$ cat src/rtl/serial_add_sched.sv
// serial_add_sched: bit-serial add scheduler.
// One full-adder cell plus a carry flop is shared by two requesters under
// round-robin arbitration. The granted operands are shifted LSB-first through
// the cell, one bit per clock, and the WIDTH-bit Sum and final Cout are
// returned with a one-cycle Done pulse.
// Optional feature: define SERIAL_SUB_EN to add Sub0/Sub1 inputs that turn the
// operation into A-B (B inverted at capture, carry seeded with 1).
module serial_add_sched #(
    parameter int WIDTH = 8,
    parameter int CNT_W = 4
) (
    input  logic             Clk,
    input  logic             Reset_n,
    input  logic             Req0,
    input  logic [WIDTH-1:0] A0,
    input  logic [WIDTH-1:0] B0,
    input  logic             Req1,
    input  logic [WIDTH-1:0] A1,
    input  logic [WIDTH-1:0] B1,
`ifdef SERIAL_SUB_EN
    input  logic             Sub0,
    input  logic             Sub1,
`endif
    output logic             Grant0,
    output logic             Grant1,
    output logic             Busy,
    output logic             Done,
    output logic             DoneId,
    output logic [WIDTH-1:0] Sum,
    output logic             Cout
);

    typedef enum logic [1:0] {
        IDLE  = 2'd0,
        SHIFT = 2'd1,
        DONE  = 2'd2
    } state_t;

    // Count value on the edge that consumes the operand MSB.
    localparam logic [CNT_W-1:0] LAST_BIT = CNT_W'(WIDTH - 1);

    function automatic logic fa_sum(input logic a, input logic b, input logic c);
        return a ^ b ^ c;
    endfunction

    function automatic logic fa_carry(input logic a, input logic b, input logic c);
        return (a & b) | (a & c) | (b & c);
    endfunction

    state_t           state_q, state_d;
    logic             ptr_q, ptr_d;
    logic             id_q, id_d;
    logic [WIDTH-1:0] a_q, a_d;
    logic [WIDTH-1:0] b_q, b_d;
    logic [WIDTH-1:0] res_q, res_d;
    logic             carry_q, carry_d;
    logic [CNT_W-1:0] cnt_q, cnt_d;
    logic             grant0_q, grant0_d;
    logic             grant1_q, grant1_d;
    logic             busy_q, busy_d;
    logic             done_q, done_d;
    logic             done_id_q, done_id_d;
    logic [WIDTH-1:0] sum_q, sum_d;
    logic             cout_q, cout_d;

    logic             pick;
    logic [WIDTH-1:0] b_sel;
    logic             sub_sel;
    logic             bit_s;
    logic             bit_c;

    // Next-state, datapath and output logic for the arbitration/shift sequencer.
    always_comb begin
        state_d   = state_q;
        ptr_d     = ptr_q;
        id_d      = id_q;
        a_d       = a_q;
        b_d       = b_q;
        res_d     = res_q;
        carry_d   = carry_q;
        cnt_d     = cnt_q;
        grant0_d  = 1'b0;
        grant1_d  = 1'b0;
        busy_d    = busy_q;
        done_d    = 1'b0;
        done_id_d = done_id_q;
        sum_d     = sum_q;
        cout_d    = cout_q;
        pick      = 1'b0;
        b_sel     = '0;
        sub_sel   = 1'b0;
        bit_s     = 1'b0;
        bit_c     = 1'b0;

        case (state_q)
            IDLE: begin
                if (Req0 || Req1) begin
                    // A lone requester wins outright; on contention the pointer decides.
                    pick  = (Req0 && Req1) ? ptr_q : Req1;
                    b_sel = pick ? B1 : B0;
`ifdef SERIAL_SUB_EN
                    sub_sel = pick ? Sub1 : Sub0;
`endif
                    a_d      = pick ? A1 : A0;
                    b_d      = sub_sel ? ~b_sel : b_sel;
                    carry_d  = sub_sel;
                    cnt_d    = '0;
                    res_d    = '0;
                    id_d     = pick;
                    ptr_d    = ~pick;
                    grant0_d = ~pick;
                    grant1_d = pick;
                    busy_d   = 1'b1;
                    state_d  = SHIFT;
                end
            end

            SHIFT: begin
                bit_s   = fa_sum(a_q[0], b_q[0], carry_q);
                bit_c   = fa_carry(a_q[0], b_q[0], carry_q);
                res_d   = {bit_s, res_q[WIDTH-1:1]};
                a_d     = a_q >> 1;
                b_d     = b_q >> 1;
                carry_d = bit_c;
                cnt_d   = cnt_q + CNT_W'(1);
                if (cnt_q == LAST_BIT) begin
                    sum_d     = {bit_s, res_q[WIDTH-1:1]};
                    cout_d    = bit_c;
                    done_d    = 1'b1;
                    done_id_d = id_q;
                    state_d   = DONE;
                end
            end

            DONE: begin
                busy_d  = 1'b0;
                state_d = IDLE;
            end

            default: begin
                busy_d  = 1'b0;
                state_d = IDLE;
            end
        endcase
    end

    // State, datapath and output registers; reset aborts any operation at once.
    always_ff @(posedge Clk or negedge Reset_n) begin
        if (!Reset_n) begin
            state_q   <= IDLE;
            ptr_q     <= 1'b0;
            id_q      <= 1'b0;
            a_q       <= '0;
            b_q       <= '0;
            res_q     <= '0;
            carry_q   <= 1'b0;
            cnt_q     <= '0;
            grant0_q  <= 1'b0;
            grant1_q  <= 1'b0;
            busy_q    <= 1'b0;
            done_q    <= 1'b0;
            done_id_q <= 1'b0;
            sum_q     <= '0;
            cout_q    <= 1'b0;
        end else begin
            state_q   <= state_d;
            ptr_q     <= ptr_d;
            id_q      <= id_d;
            a_q       <= a_d;
            b_q       <= b_d;
            res_q     <= res_d;
            carry_q   <= carry_d;
            cnt_q     <= cnt_d;
            grant0_q  <= grant0_d;
            grant1_q  <= grant1_d;
            busy_q    <= busy_d;
            done_q    <= done_d;
            done_id_q <= done_id_d;
            sum_q     <= sum_d;
            cout_q    <= cout_d;
        end
    end

    assign Grant0 = grant0_q;
    assign Grant1 = grant1_q;
    assign Busy   = busy_q;
    assign Done   = done_q;
    assign DoneId = done_id_q;
    assign Sum    = sum_q;
    assign Cout   = cout_q;

endmodule

$ cat config.mk
export PLATFORM = ihp-sg13g2
export DESIGN_NAME = serial_add_sched
export DESIGN_NICKNAME = d
export VERILOG_FILES = /design/src/rtl/serial_add_sched.sv
export SDC_FILE = /design/constraint.sdc
export NUM_CORES = 1
export LEC_CHECK = 0
export BUFFER_PORTS_ARGS = -buffer_cell sg13g2_buf_2
export CAP_MARGIN = 10
export CORE_ASPECT_RATIO = 0.8
export CORE_UTILIZATION = 45
export CTS_CLUSTER_DIAMETER = 120
export CTS_CLUSTER_SIZE = 7
export DETAILED_ROUTE_END_ITERATION = 8
export GPL_ROUTABILITY_DRIVEN = 0
export GPL_TIMING_DRIVEN = 0
export PLACE_DENSITY = 0.69
export SETUP_SLACK_MARGIN = 0.05
export SLEW_MARGIN = 20
export SYNTH_ARGS = -nofsm -noshare
export SYNTH_HDL_FRONTEND = slang
export SYNTH_SLANG_ARGS = --single-unit
$ cat constraint.sdc
create_clock -name Clk -period 1.4 [get_ports Clk]
set_input_delay 0.35 -clock Clk [delete_from_list [all_inputs] [get_ports Clk]]
set_output_delay 0.35 -clock Clk [all_outputs]
set_load 0.005 [all_outputs]
==> results of run 1 <==
sequential cells by signal (all words and copies together) (netlist names), 2 cells and up:
name,flops
Sum,8
b_q,8
a_q,8
state_q,2
cnt_q,4
res_q,7
power groups by stage:
stage | clock network (mW) | registers (mW) | logic [mW]
6_report | 0.515 | 2.80 | 1.25
5_1_grt | 0.577 | 2.85 | 1.40
4_1_cts | 0.526 | 2.80 | 1.25
3_5_place_dp | 0 | 2.82 | 1.23
3_3_place_gp | 0 | 2.82 | 1.13
2_1_floorplan | 0 | 2.78 | 0.813
cells by family (layout without fill, tap and decap cells):
family | count (synthesis) | count (layout)
AO/OA/AOI/OAI | 46 | 46
buffers and inverters | 22 | 105
flip-flops | 46 | 46
AND/OR/NAND/NOR | 74 | 74
XOR/XNOR | 2 | 2
multiplexers | 12 | 12
metal layers:
metal   vias up  wire [µm]  global-route usage, %
Metal3       15       3460                   10.9
Metal4        0         48                      0
Metal5        -          0                      0
Metal2      763       3970                   16.2
Metal1      922          -                      -
cell type report:
cell class,count,area (µm²)
buffer,13,112
clock buffer,9,131
clock inverter,2,10.9
timing repair buffer,72,628
fill,461,3540
inverter,9,49.0
multi-input combinational,134,1430
sequential,46,2250
cells in the mapped netlist:
library cell / n
nand2b_1: 2
a21oi_1: 2
nand3b_1: 1
nor2b_1: 15
or2_1: 2
xnor2_1: 2
nand2_2: 1
buf_1: 11
buf_2: 1
nor2_2: 1
inv_1: 9
mux2_1: 12
a221oi_1: 14
nor3_1: 2
nand4_1: 1
nor2b_2: 1
nor2_1: 25
and2_1: 17
o21ai_1: 4
dfrbpq_1: 46
nand2b_2: 1
buf_8: 1
nand3_1: 1
a21o_1: 2
nand2_1: 4
a22oi_1: 24
worst reg2reg max path, stage by stage (launching register included):
cell and delay, ns:
dfrbpq_1 0.19, buf_2 0.11, nor2b_2 0.14, nand4_1 0.16, nor2_2 0.13, buf_8 0.11
buf_4 0.12, mux2_1 0.17
per-stage QoR:
stage               util [%]  TNS (ns)  setup WS (ns)
CTS                     56.3         0         0.0524
global route            56.6         0         0.0642
global placement        52.5         0         0.0874
floorplan                  -         0          0.297
detailed placement      54.4     -1.80         -0.214
finish                  56.6         0          0.158
final timing paths:
| kind | from | endpoint | slack (ns) |
|---|---|---|---|
| setup / recovery | state_q[0] | Sum[5] | 0.16 |
| setup reg to reg | state_q[0] | Sum[5] | 0.16 |
| min in group asynchronous | Reset_n | b_q[7] | 0.46 |
| hold / removal | Busy | Busy | 0.30 |
| hold reg to reg | Busy | Busy | 0.30 |
| max in group asynchronous | Reset_n | Grant0 | 0.62 |
timing repair:
item | in CTS | in global routing
resized for setup | 2 | 4
setup buffers | 1 | 1
pin swaps | 2 | 1
setup endpoints to repair | 14 | 13
==> run summary, run 1 <==
Status -> finished, final reports clean
Hold Fails Final Rpt -> 0
Final #Nets -> 321
Total Wirelength -> 7.48 mm
Mapped Nets -> 238
Hold_buf cts -> 0
Initial cell density of the core -> 47.1%
Area of placed instances -> 4440 µm²
Core Box Area -> 8150 µm²
Vias after detailed routing -> 1,700
Die H -> 118 µm
Slew HR -> 90.6%
Max-fanout violation count -> 0
Worst-path clk slew -> 0.04 ns
Combinational power share -> 27.4%
GRT overflow -> 0
I/O pin cnt -> 50
Worst setup EP type -> flip-flop
Main combinational cell family by area after synthesis -> simple AND/OR/NAND/NOR gates
H-tree depth -> 3
RSZ-0062 raised after global routing -> false
Clock power share -> 11.3%
Setup Skew -> 0.00768 ns
Ys Warns -> 1
VDD IR-drop max -> 13.6 mV
Final ANT Viol Nets -> 0
Cells after DPL -> 272
Critical Path, Cell by Cell -> buf_2 > nor2b_2 > nand4_1 > nor2_2 > buf_8 > buf_4 > mux2_1
Max Slew Vio Count -> 0
Die area -> 16,300 µm²
Register area share after synthesis -> 58.7%
CTS Root Cell -> buf_4
Area contributors post-synth -> dfrbpq_1, a22oi_1, mux2_1
Final period util -> 88.7%
Bufs and invs on worst path -> 3
Most frequent cells in the layout -> buf_2, dfrbpq_1, buf_1
# rows -> 21
Hold WC Path Type -> reg2reg
Worst EP required -> 1.51 ns
CTS buffer count -> 9
Fmax achieved -> 0.805 GHz
Final setup vio count -> 0
Mean Syn Cell Area -> 19.0 µm²
Mapped cell area -> 3840 µm²
Mux share of post-synthesis cell area -> 5.67%
Setup crit start kind -> flip-flop
Max-cap violations -> 0
DIE WIDTH -> 138 µm
Tot Pwr -> 4.56 mW
Lkg Pwr -> 243 nW
Sequential power share -> 61.3%
Post-synthesis xor/xnor area fraction -> 0.756%
Post-route cell area -> 4610 µm²
Worst Reg-to-Reg Cells -> 7
Top cell type's share of synthesized area -> 58.7%
CTS tree -> done
Initial antenna violation count -> 0
DR WL/cell -> 26.3 µm
Simple-gate share of the synthesized area -> 16.6%
Min-Delay Path Depth -> 2
Largest net degree at the start of global routing -> 9
Buffers on Ports -> 48
Worst hold margin -> 0.298 ns
Worst Max-Slew Pin Slew -> 0.237 ns
CP top delay family -> simple AND/OR/NAND/NOR gates
Most common cell after layout, fill and taps aside -> buf_2
Stages on the worst setup path -> 7
Ant diodes -> 0
Max incr delay on CP -> 0.19 ns
Worst path slowest cell -> dfrbpq_1
Yosys top cell by area -> dfrbpq_1
Layout cell share with drive strength beyond 1 -> 23.5%
Power per cell area -> 990 nW/µm²
Synth-to-layout area growth -> 20.0%
Worst-path fanout max -> 8
Vias per inst -> 5.96
Switching share of power -> 23.8%
Synth cell types -> 26
Clock insertion delay at the later pin of the skew report -> 0.23 ns
Area fraction in compound gates after synthesis -> 14.1%
Vias in the first global route -> 1,885
Clk buf depth -> 2
Non-filler cells in the finished layout -> 285
P_int -> 3.48 mW
Cell count after synthesis -> 202
Clk sink count -> 46
Tot GR Track Use -> 6.59%
Initial DRC count -> 96
Setup CP Type -> reg2reg
Worst EP arrival -> 1.35 ns
First-pass GRT wire length -> 11.8 mm
Net Sw Power -> 1.09 mW
Register bit count reported by yosys -> 46
# DRC -> 0
Tapcell count -> 0
Final min period -> 1.24 ns
First-pass DRT Iterations -> 4
Post-DP HPWL -> 5.82 mm
(Power assumes the default switching activity.)
==> run 2, diff against run 1 <==
--- a/config.mk
+++ b/config.mk
@@ -17,5 +17,5 @@
 export PLACE_DENSITY = 0.69
 export SETUP_SLACK_MARGIN = 0.05
-export SLEW_MARGIN = 20
+export SLEW_MARGIN = 10
 export SYNTH_ARGS = -nofsm -noshare
 export SYNTH_HDL_FRONTEND = slang
==> constraint.sdc (replaced) <==
create_clock -name Clk -period 1.3 [get_ports Clk]
set_input_delay 0.065 -clock Clk [delete_from_list [all_inputs] [get_ports Clk]]
set_output_delay 0.065 -clock Clk [all_outputs]
set_load 0.005 [all_outputs]
==> run 2 against run 1 <==
Fmax is 7.5% higher. Combinational power is 10% higher. Non-clock buffer count is 3 higher. Sequential share of layout area is 0.48 points lower. Total power is 8.5% higher. Clock-buffer cell count stayed put. Register-to-register slack hardly changed. Sequential power is 7.5% higher. Utilization is 0.56 points higher. Die area stayed put. Global-route usage hardly changed. Critical path type unchanged.
==> run summary, run 2 (same netlist as run 1, synthesis figures left out) <==
Status -> finished, final reports clean (unchanged)
First-pass GRT wire length -> 11.9 mm (was 11.8 mm)
Max-cap violations -> 0 (unchanged)
Fmax achieved -> 0.866 GHz (was 0.805 GHz)
CTS tree -> done (unchanged)
Clk buf depth -> 2 (unchanged)
CP top delay family -> buffers and inverters (was simple AND/OR/NAND/NOR gates)
Initial cell density of the core -> 47.1% (unchanged)
Setup crit start kind -> flip-flop (unchanged)
First-pass DRT Iterations -> 4 (unchanged)
Setup Skew -> 0.00521 ns (was 0.00768 ns)
Worst setup EP type -> flip-flop (unchanged)
Post-DP HPWL -> 5.82 mm (unchanged)
Hold Fails Final Rpt -> 0 (unchanged)
Tapcell count -> 0 (unchanged)
Worst-path fanout max -> 8 (unchanged)
Buffers on Ports -> 48 (unchanged)
I/O pin cnt -> 50 (unchanged)
DR WL/cell -> 26.1 µm (was 26.3 µm)
Worst EP required -> 1.39 ns (was 1.51 ns)
Worst hold margin -> 0.0764 ns (was 0.298 ns)
Tot Pwr -> 4.95 mW (was 4.56 mW)
Final ANT Viol Nets -> 0 (unchanged)
H-tree depth -> 3 (unchanged)
Worst EP arrival -> 1.24 ns (was 1.35 ns)
Die H -> 118 µm (unchanged)
Hold_buf cts -> 0 (unchanged)
Non-filler cells in the finished layout -> 288 (was 285)
Final period util -> 88.8% (was 88.7%)
Initial DRC count -> 102 (was 96)
Clk sink count -> 46 (unchanged)
Lkg Pwr -> 241 nW (was 243 nW)
Core Util, Final -> 57.1% (was 56.6%)
Most frequent cells in the layout -> buf_2, dfrbpq_1, buf_1 (unchanged)
Setup CP Type -> reg2reg (unchanged)
GRT overflow -> 0 (unchanged)
Bufs and invs on worst path -> 3 (unchanged)
# DRC -> 0 (unchanged)
Final setup vio count -> 0 (unchanged)
Max Slew Vio Count -> 0 (unchanged)
Clock insertion delay at the later pin of the skew report -> 0.23 ns (about the same)
Max-fanout violation count -> 0 (unchanged)
Total Wirelength -> 7.52 mm (was 7.48 mm)
Vias in the first global route -> 1,888 (was 1,885)
Power per cell area -> 1060 nW/µm² (was 990 nW/µm²)
Initial antenna violation count -> 0 (unchanged)
VDD IR-drop max -> 14.7 mV (was 13.6 mV)
Largest net degree at the start of global routing -> 9 (unchanged)
Final #Nets -> 324 (was 321)
Tot GR Track Use -> 6.61% (was 6.59%)
Worst-path clk slew -> 0.05 ns (was 0.04 ns)
Most common cell after layout, fill and taps aside -> buf_2 (unchanged)
Cells after DPL -> 272 (unchanged)
Layout cell share with drive strength beyond 1 -> 24.0% (was 23.5%)
Final min period -> 1.15 ns (was 1.24 ns)
CTS Root Cell -> buf_4 (unchanged)
Die area -> 16,300 µm² (unchanged)
Critical Path, Cell by Cell -> nand2b_2 > nand2_2 > buf_4 > buf_2 > buf_4 > a22oi_1 > a221oi_1 (was buf_2 > nor2b_2 > nand4_1 > nor2_2 > buf_8 > buf_4 > mux2_1)
Vias per inst -> 5.94 (was 5.96)
Worst Max-Slew Pin Slew -> 0.228 ns (was 0.237 ns)
DIE WIDTH -> 138 µm (unchanged)
Vias after detailed routing -> 1,711 (was 1,700)
Ant diodes -> 0 (unchanged)
Setup TNS -> 0 ns (unchanged)
Cell with the most instances on the worst path -> buf_4
Synth-to-layout area growth -> 21.2% (was 20.0%)
Worst path slowest cell -> dfrbpq_1 (unchanged)
Core Box Area -> 8150 µm² (unchanged)
Hold WC Path Type -> in2reg (was reg2reg)
Max incr delay on CP -> 0.18 ns (was 0.19 ns)
CTS buffer count -> 9 (unchanged)
Slew HR -> 90.9% (was 90.6%)
RSZ-0062 raised after global routing -> false (unchanged)
# rows -> 21 (unchanged)
-- run 2: power breakdown --
part	switching [mW]	internal [mW]
sequential	0.233	2.78
clock	0.297	0.259
combinational	0.649	0.732
total	1.18	3.77
-- run 2: timing repair --
item	CTS	global route
setup buffers	2	3
gates resized for setup	5	6
setup endpoints to repair	14	19
pin swaps	2	1
-- run 2: cell type report --
| class | instances | area (µm²) |
|---|---|---|
| fill | 463 | 3500 |
| buffer | 13 | 112 |
| clock buffer | 9 | 131 |
| timing repair buffer | 75 | 673 |
| clock inverter | 2 | 10.9 |
| sequential | 46 | 2250 |
| multi-input combinational | 134 | 1430 |
| inverter | 9 | 49.0 |
-- run 2: path summary, 6_finish.rpt --
check,from,to,slack (ns),cells after the start
max,ptr_q,a_q[1],0.15,7
min,B0[5],b_q[5],0.08,3
max reg2reg,ptr_q,a_q[1],0.15,7
min reg2reg,Busy,Busy,0.30,2
max in group asynchronous,Reset_n,Grant0,0.82,3
min in group asynchronous,Reset_n,b_q[7],0.18,2
-- run 2: metal layers --
metal   global-route usage, %  wire length [µm]
Metal5                      0                 0
Metal4                      0                53
Metal3                   10.9              3460
Metal2                   16.2              4010
-- run 2: stage by stage --
| stage | cell area, µm² | setup slack (ns) |
|---|---|---|
| after floorplan | 3840 | 0.249 |
| after global placement | 4280 | 0.115 |
| after detailed placement | 4440 | -0.198 |
| after CTS | 4610 | 0.0590 |
| after global routing | 4660 | 0.0507 |
| final | 4660 | 0.146 |
-- run 2: tightest hold or removal path: stages --
cell and delay (ns):
buf_2 0.06, a22oi_1 0.07, a221oi_1 0.08
==> run 3, diff against run 2 <==
CORE_UTILIZATION = 39   (was 45)
PLACE_DENSITY = unset   (was 0.69)
==> run 3 against run 2 <==
Clock-buffer cell count stayed put. Utilization decreased by 8.1 points. Sequential share of layout area decreased by 0.46 points. Die area increased by 11%. Hold slack got worse by 0.0030 ns. Total power up 0.97%. Non-clock buffer count rose by 7. Critical path depth did not move. Largest cell class unchanged.
==> run summary, run 3 (same netlist as run 1, synthesis figures left out) <==
Status -> finished, final reports clean (unchanged)
Power per cell area -> 1060 nW/µm² (about the same)
Post-DP HPWL -> 5.77 mm (was 5.82 mm)
Largest net degree at the start of global routing -> 9 (unchanged)
Worst R2R Start -> state_q[0] (was ptr_q)
Hold EP -> b_q[5] (unchanged)
H-tree depth -> 3 (unchanged)
Worst EP required -> 1.41 ns (was 1.39 ns)
DR WL/cell -> 26.0 µm (was 26.1 µm)
Clk sink count -> 46 (unchanged)
# rows -> 23 (was 21)
First-pass DRT Iterations -> 4 (unchanged)
Buffers on Ports -> 48 (unchanged)
Setup Skew -> 0.00581 ns (was 0.00521 ns)
Final period util -> 89.5% (was 88.8%)
Setup CP Type -> reg2reg (unchanged)
Cell with the most instances on the worst path -> buf_1 (was buf_4)
Min-Delay Path Depth -> 3 (unchanged)
Fmax achieved -> 0.859 GHz (was 0.866 GHz)
Vias in the first global route -> 1,896 (was 1,888)
Ant diodes -> 0 (unchanged)
Total Wirelength -> 7.66 mm (was 7.52 mm)
Final setup vio count -> 0 (unchanged)
RSZ-0062 raised after global routing -> false (unchanged)
# DRC -> 0 (unchanged)
Setup crit start kind -> flip-flop (unchanged)
VDD IR-drop max -> 5.76 mV (was 14.7 mV)
Fillers -> 556 (was 463)
Hold Fails Final Rpt -> 0 (unchanged)
Clk buf depth -> 2 (unchanged)
Critical Path, Cell by Cell -> buf_1 > nor3_1 > or2_1 > buf_1 > buf_1 > and2_1 > a21o_1 (was nand2b_2 > nand2_2 > buf_4 > buf_2 > buf_4 > a22oi_1 > a221oi_1)
CP top delay family -> simple AND/OR/NAND/NOR gates (was buffers and inverters)
Die area -> 18,100 µm² (was 16,300 µm²)
Worst Reg-to-Reg Cells -> 7 (unchanged)
Initial cell density of the core -> 40.0% (was 47.1%)
Hold Crit Start -> B0[5] (unchanged)
Area of placed instances -> 4440 µm² (unchanged)
R2r setup slk -> 0.14 ns (was 0.15 ns)
Bufs and invs on worst path -> 3 (unchanged)
Initial DRC count -> 74 (was 102)
Final #Nets -> 331 (was 324)
CTS tree -> done (unchanged)
Tot Pwr -> 5.00 mW (was 4.95 mW)
Metal4 Track Usage GR -> 0% (unchanged)
Worst path slowest cell -> dfrbpq_2 (was dfrbpq_1)
Worst EP arrival -> 1.28 ns (was 1.24 ns)
CTS Root Cell -> buf_4 (unchanged)
Most frequent cells in the layout -> buf_2, dfrbpq_1, buf_1 (unchanged)
DIE WIDTH -> 146 µm (was 138 µm)
Initial antenna violation count -> 0 (unchanged)
First-pass GRT wire length -> 12.2 mm (was 11.9 mm)
Routing usage on Metal3 -> 10.2% (was 10.9%)
Vias per inst -> 6.04 (was 5.94)
Core Box Area -> 9600 µm² (was 8150 µm²)
Die H -> 124 µm (was 118 µm)
Post-route cell area -> 4710 µm² (was 4660 µm²)
Max incr delay on CP -> 0.20 ns (was 0.18 ns)
GRT overflow -> 0 (unchanged)
Tot GR Track Use -> 6.05% (was 6.61%)
Layout cell share with drive strength beyond 1 -> 23.1% (was 24.0%)
Final ANT Viol Nets -> 0 (unchanged)
Most common cell after layout, fill and taps aside -> buf_2 (unchanged)
Max-fanout violation count -> 0 (unchanged)
Synth-to-layout area growth -> 22.5% (was 21.2%)
GR peak layer -> Metal2 (unchanged)
Worst-path clk slew -> 0.05 ns (about the same)
Worst Max-Slew Pin Slew -> 0.232 ns (was 0.228 ns)
GRT Metal2 Usage -> 14.5% (was 16.2%)
Final min period -> 1.16 ns (was 1.15 ns)
Worst setup EP type -> flip-flop (unchanged)
Hold WC Path Type -> in2reg (unchanged)
I/O pin cnt -> 50 (unchanged)
Slew HR -> 90.8% (was 90.9%)
Lkg Pwr -> 331 nW (was 241 nW)
Max Slew Vio Count -> 0 (unchanged)
Setup TNS -> 0 ns (unchanged)
Clock insertion delay at the later pin of the skew report -> 0.23 ns (about the same)
Worst-path fanout max -> 8 (unchanged)
Core Util, Final -> 49.0% (was 57.1%)
Vias after detailed routing -> 1,782 (was 1,711)
Max-cap violations -> 0 (unchanged)
Critical R2R Capture -> a_q[7] (was a_q[1])
CTS buffer count -> 9 (unchanged)
Worst hold margin -> 0.0734 ns (was 0.0764 ns)
Hold_buf cts -> 0 (unchanged)
Tapcell count -> 0 (unchanged)
[run 3: changes by cell type in the layout (fill, tap and decap cells not counted)]
cell      delta
dfrbpq_2     +1
buf_2        -2
dfrbpq_1     -1
buf_1        +9
[run 3: worst max-delay path by stage]
stage | cells after the start | end | start | slack, ns
global route | 6 | a_q[5] | state_q[0] | 0.03
floorplan | 5 | Sum[7] | state_q[0] | 0.25
CTS | 7 | a_q[1] | ptr_q | 0.05
global placement | 5 | Sum[6] | state_q[0] | 0.1
detailed placement | 7 | Sum[4] | state_q[0] | -0.21
finish | 7 | a_q[7] | state_q[0] | 0.14
[run 3: repair_timing]
item | in CTS | in global routing
setup buffers | 7 | 6
pin swaps | 2 | 3
setup endpoints to repair | 16 | 23
resized for setup | 6 | 4
[run 3: power by group]
group / switching, mW / internal (mW)
sequential: 0.234 / 2.78
clock: 0.302 / 0.259
combinational: 0.666 / 0.754
total: 1.20 / 3.80
[run 3: stage by stage]
| stage | cells | setup WS [ns] |
|---|---|---|
| 6_report | 295 | 0.136 |
| 5_1_grt | 295 | 0.0264 |
| 4_1_cts | 290 | 0.0534 |
| 3_5_place_dp | 272 | -0.209 |
| 3_3_place_gp | 250 | 0.0993 |
| 2_1_floorplan | 202 | 0.249 |
[run 3: final cells by class]
| type | instances | area, µm² | area share, % |
|---|---|---|---|
| multi-input combinational | 134 | 1430 | 30.3 |
| timing repair buffer | 82 | 720 | 15.3 |
| clock inverter | 2 | 10.9 | 0.231 |
| buffer | 13 | 112 | 2.39 |
| sequential | 46 | 2260 | 47.9 |
| inverter | 9 | 49.0 | 1.04 |
| clock buffer | 9 | 131 | 2.78 |
[run 3: worst register-to-register path, stage delays in order, from the launching register on]
cell and delay, ns:
dfrbpq_2 0.20, buf_1 0.07, nor3_1 0.17, or2_1 0.12, buf_1 0.11, buf_1 0.18, and2_1 0.13, a21o_1 0.06
[run 3: per-layer routing]
layer / wire (µm) / up-vias
Metal5: 1 / -
Metal4: 197 / 2
Metal3: 3550 / 39
Metal2: 3920 / 799
Metal1: - / 942
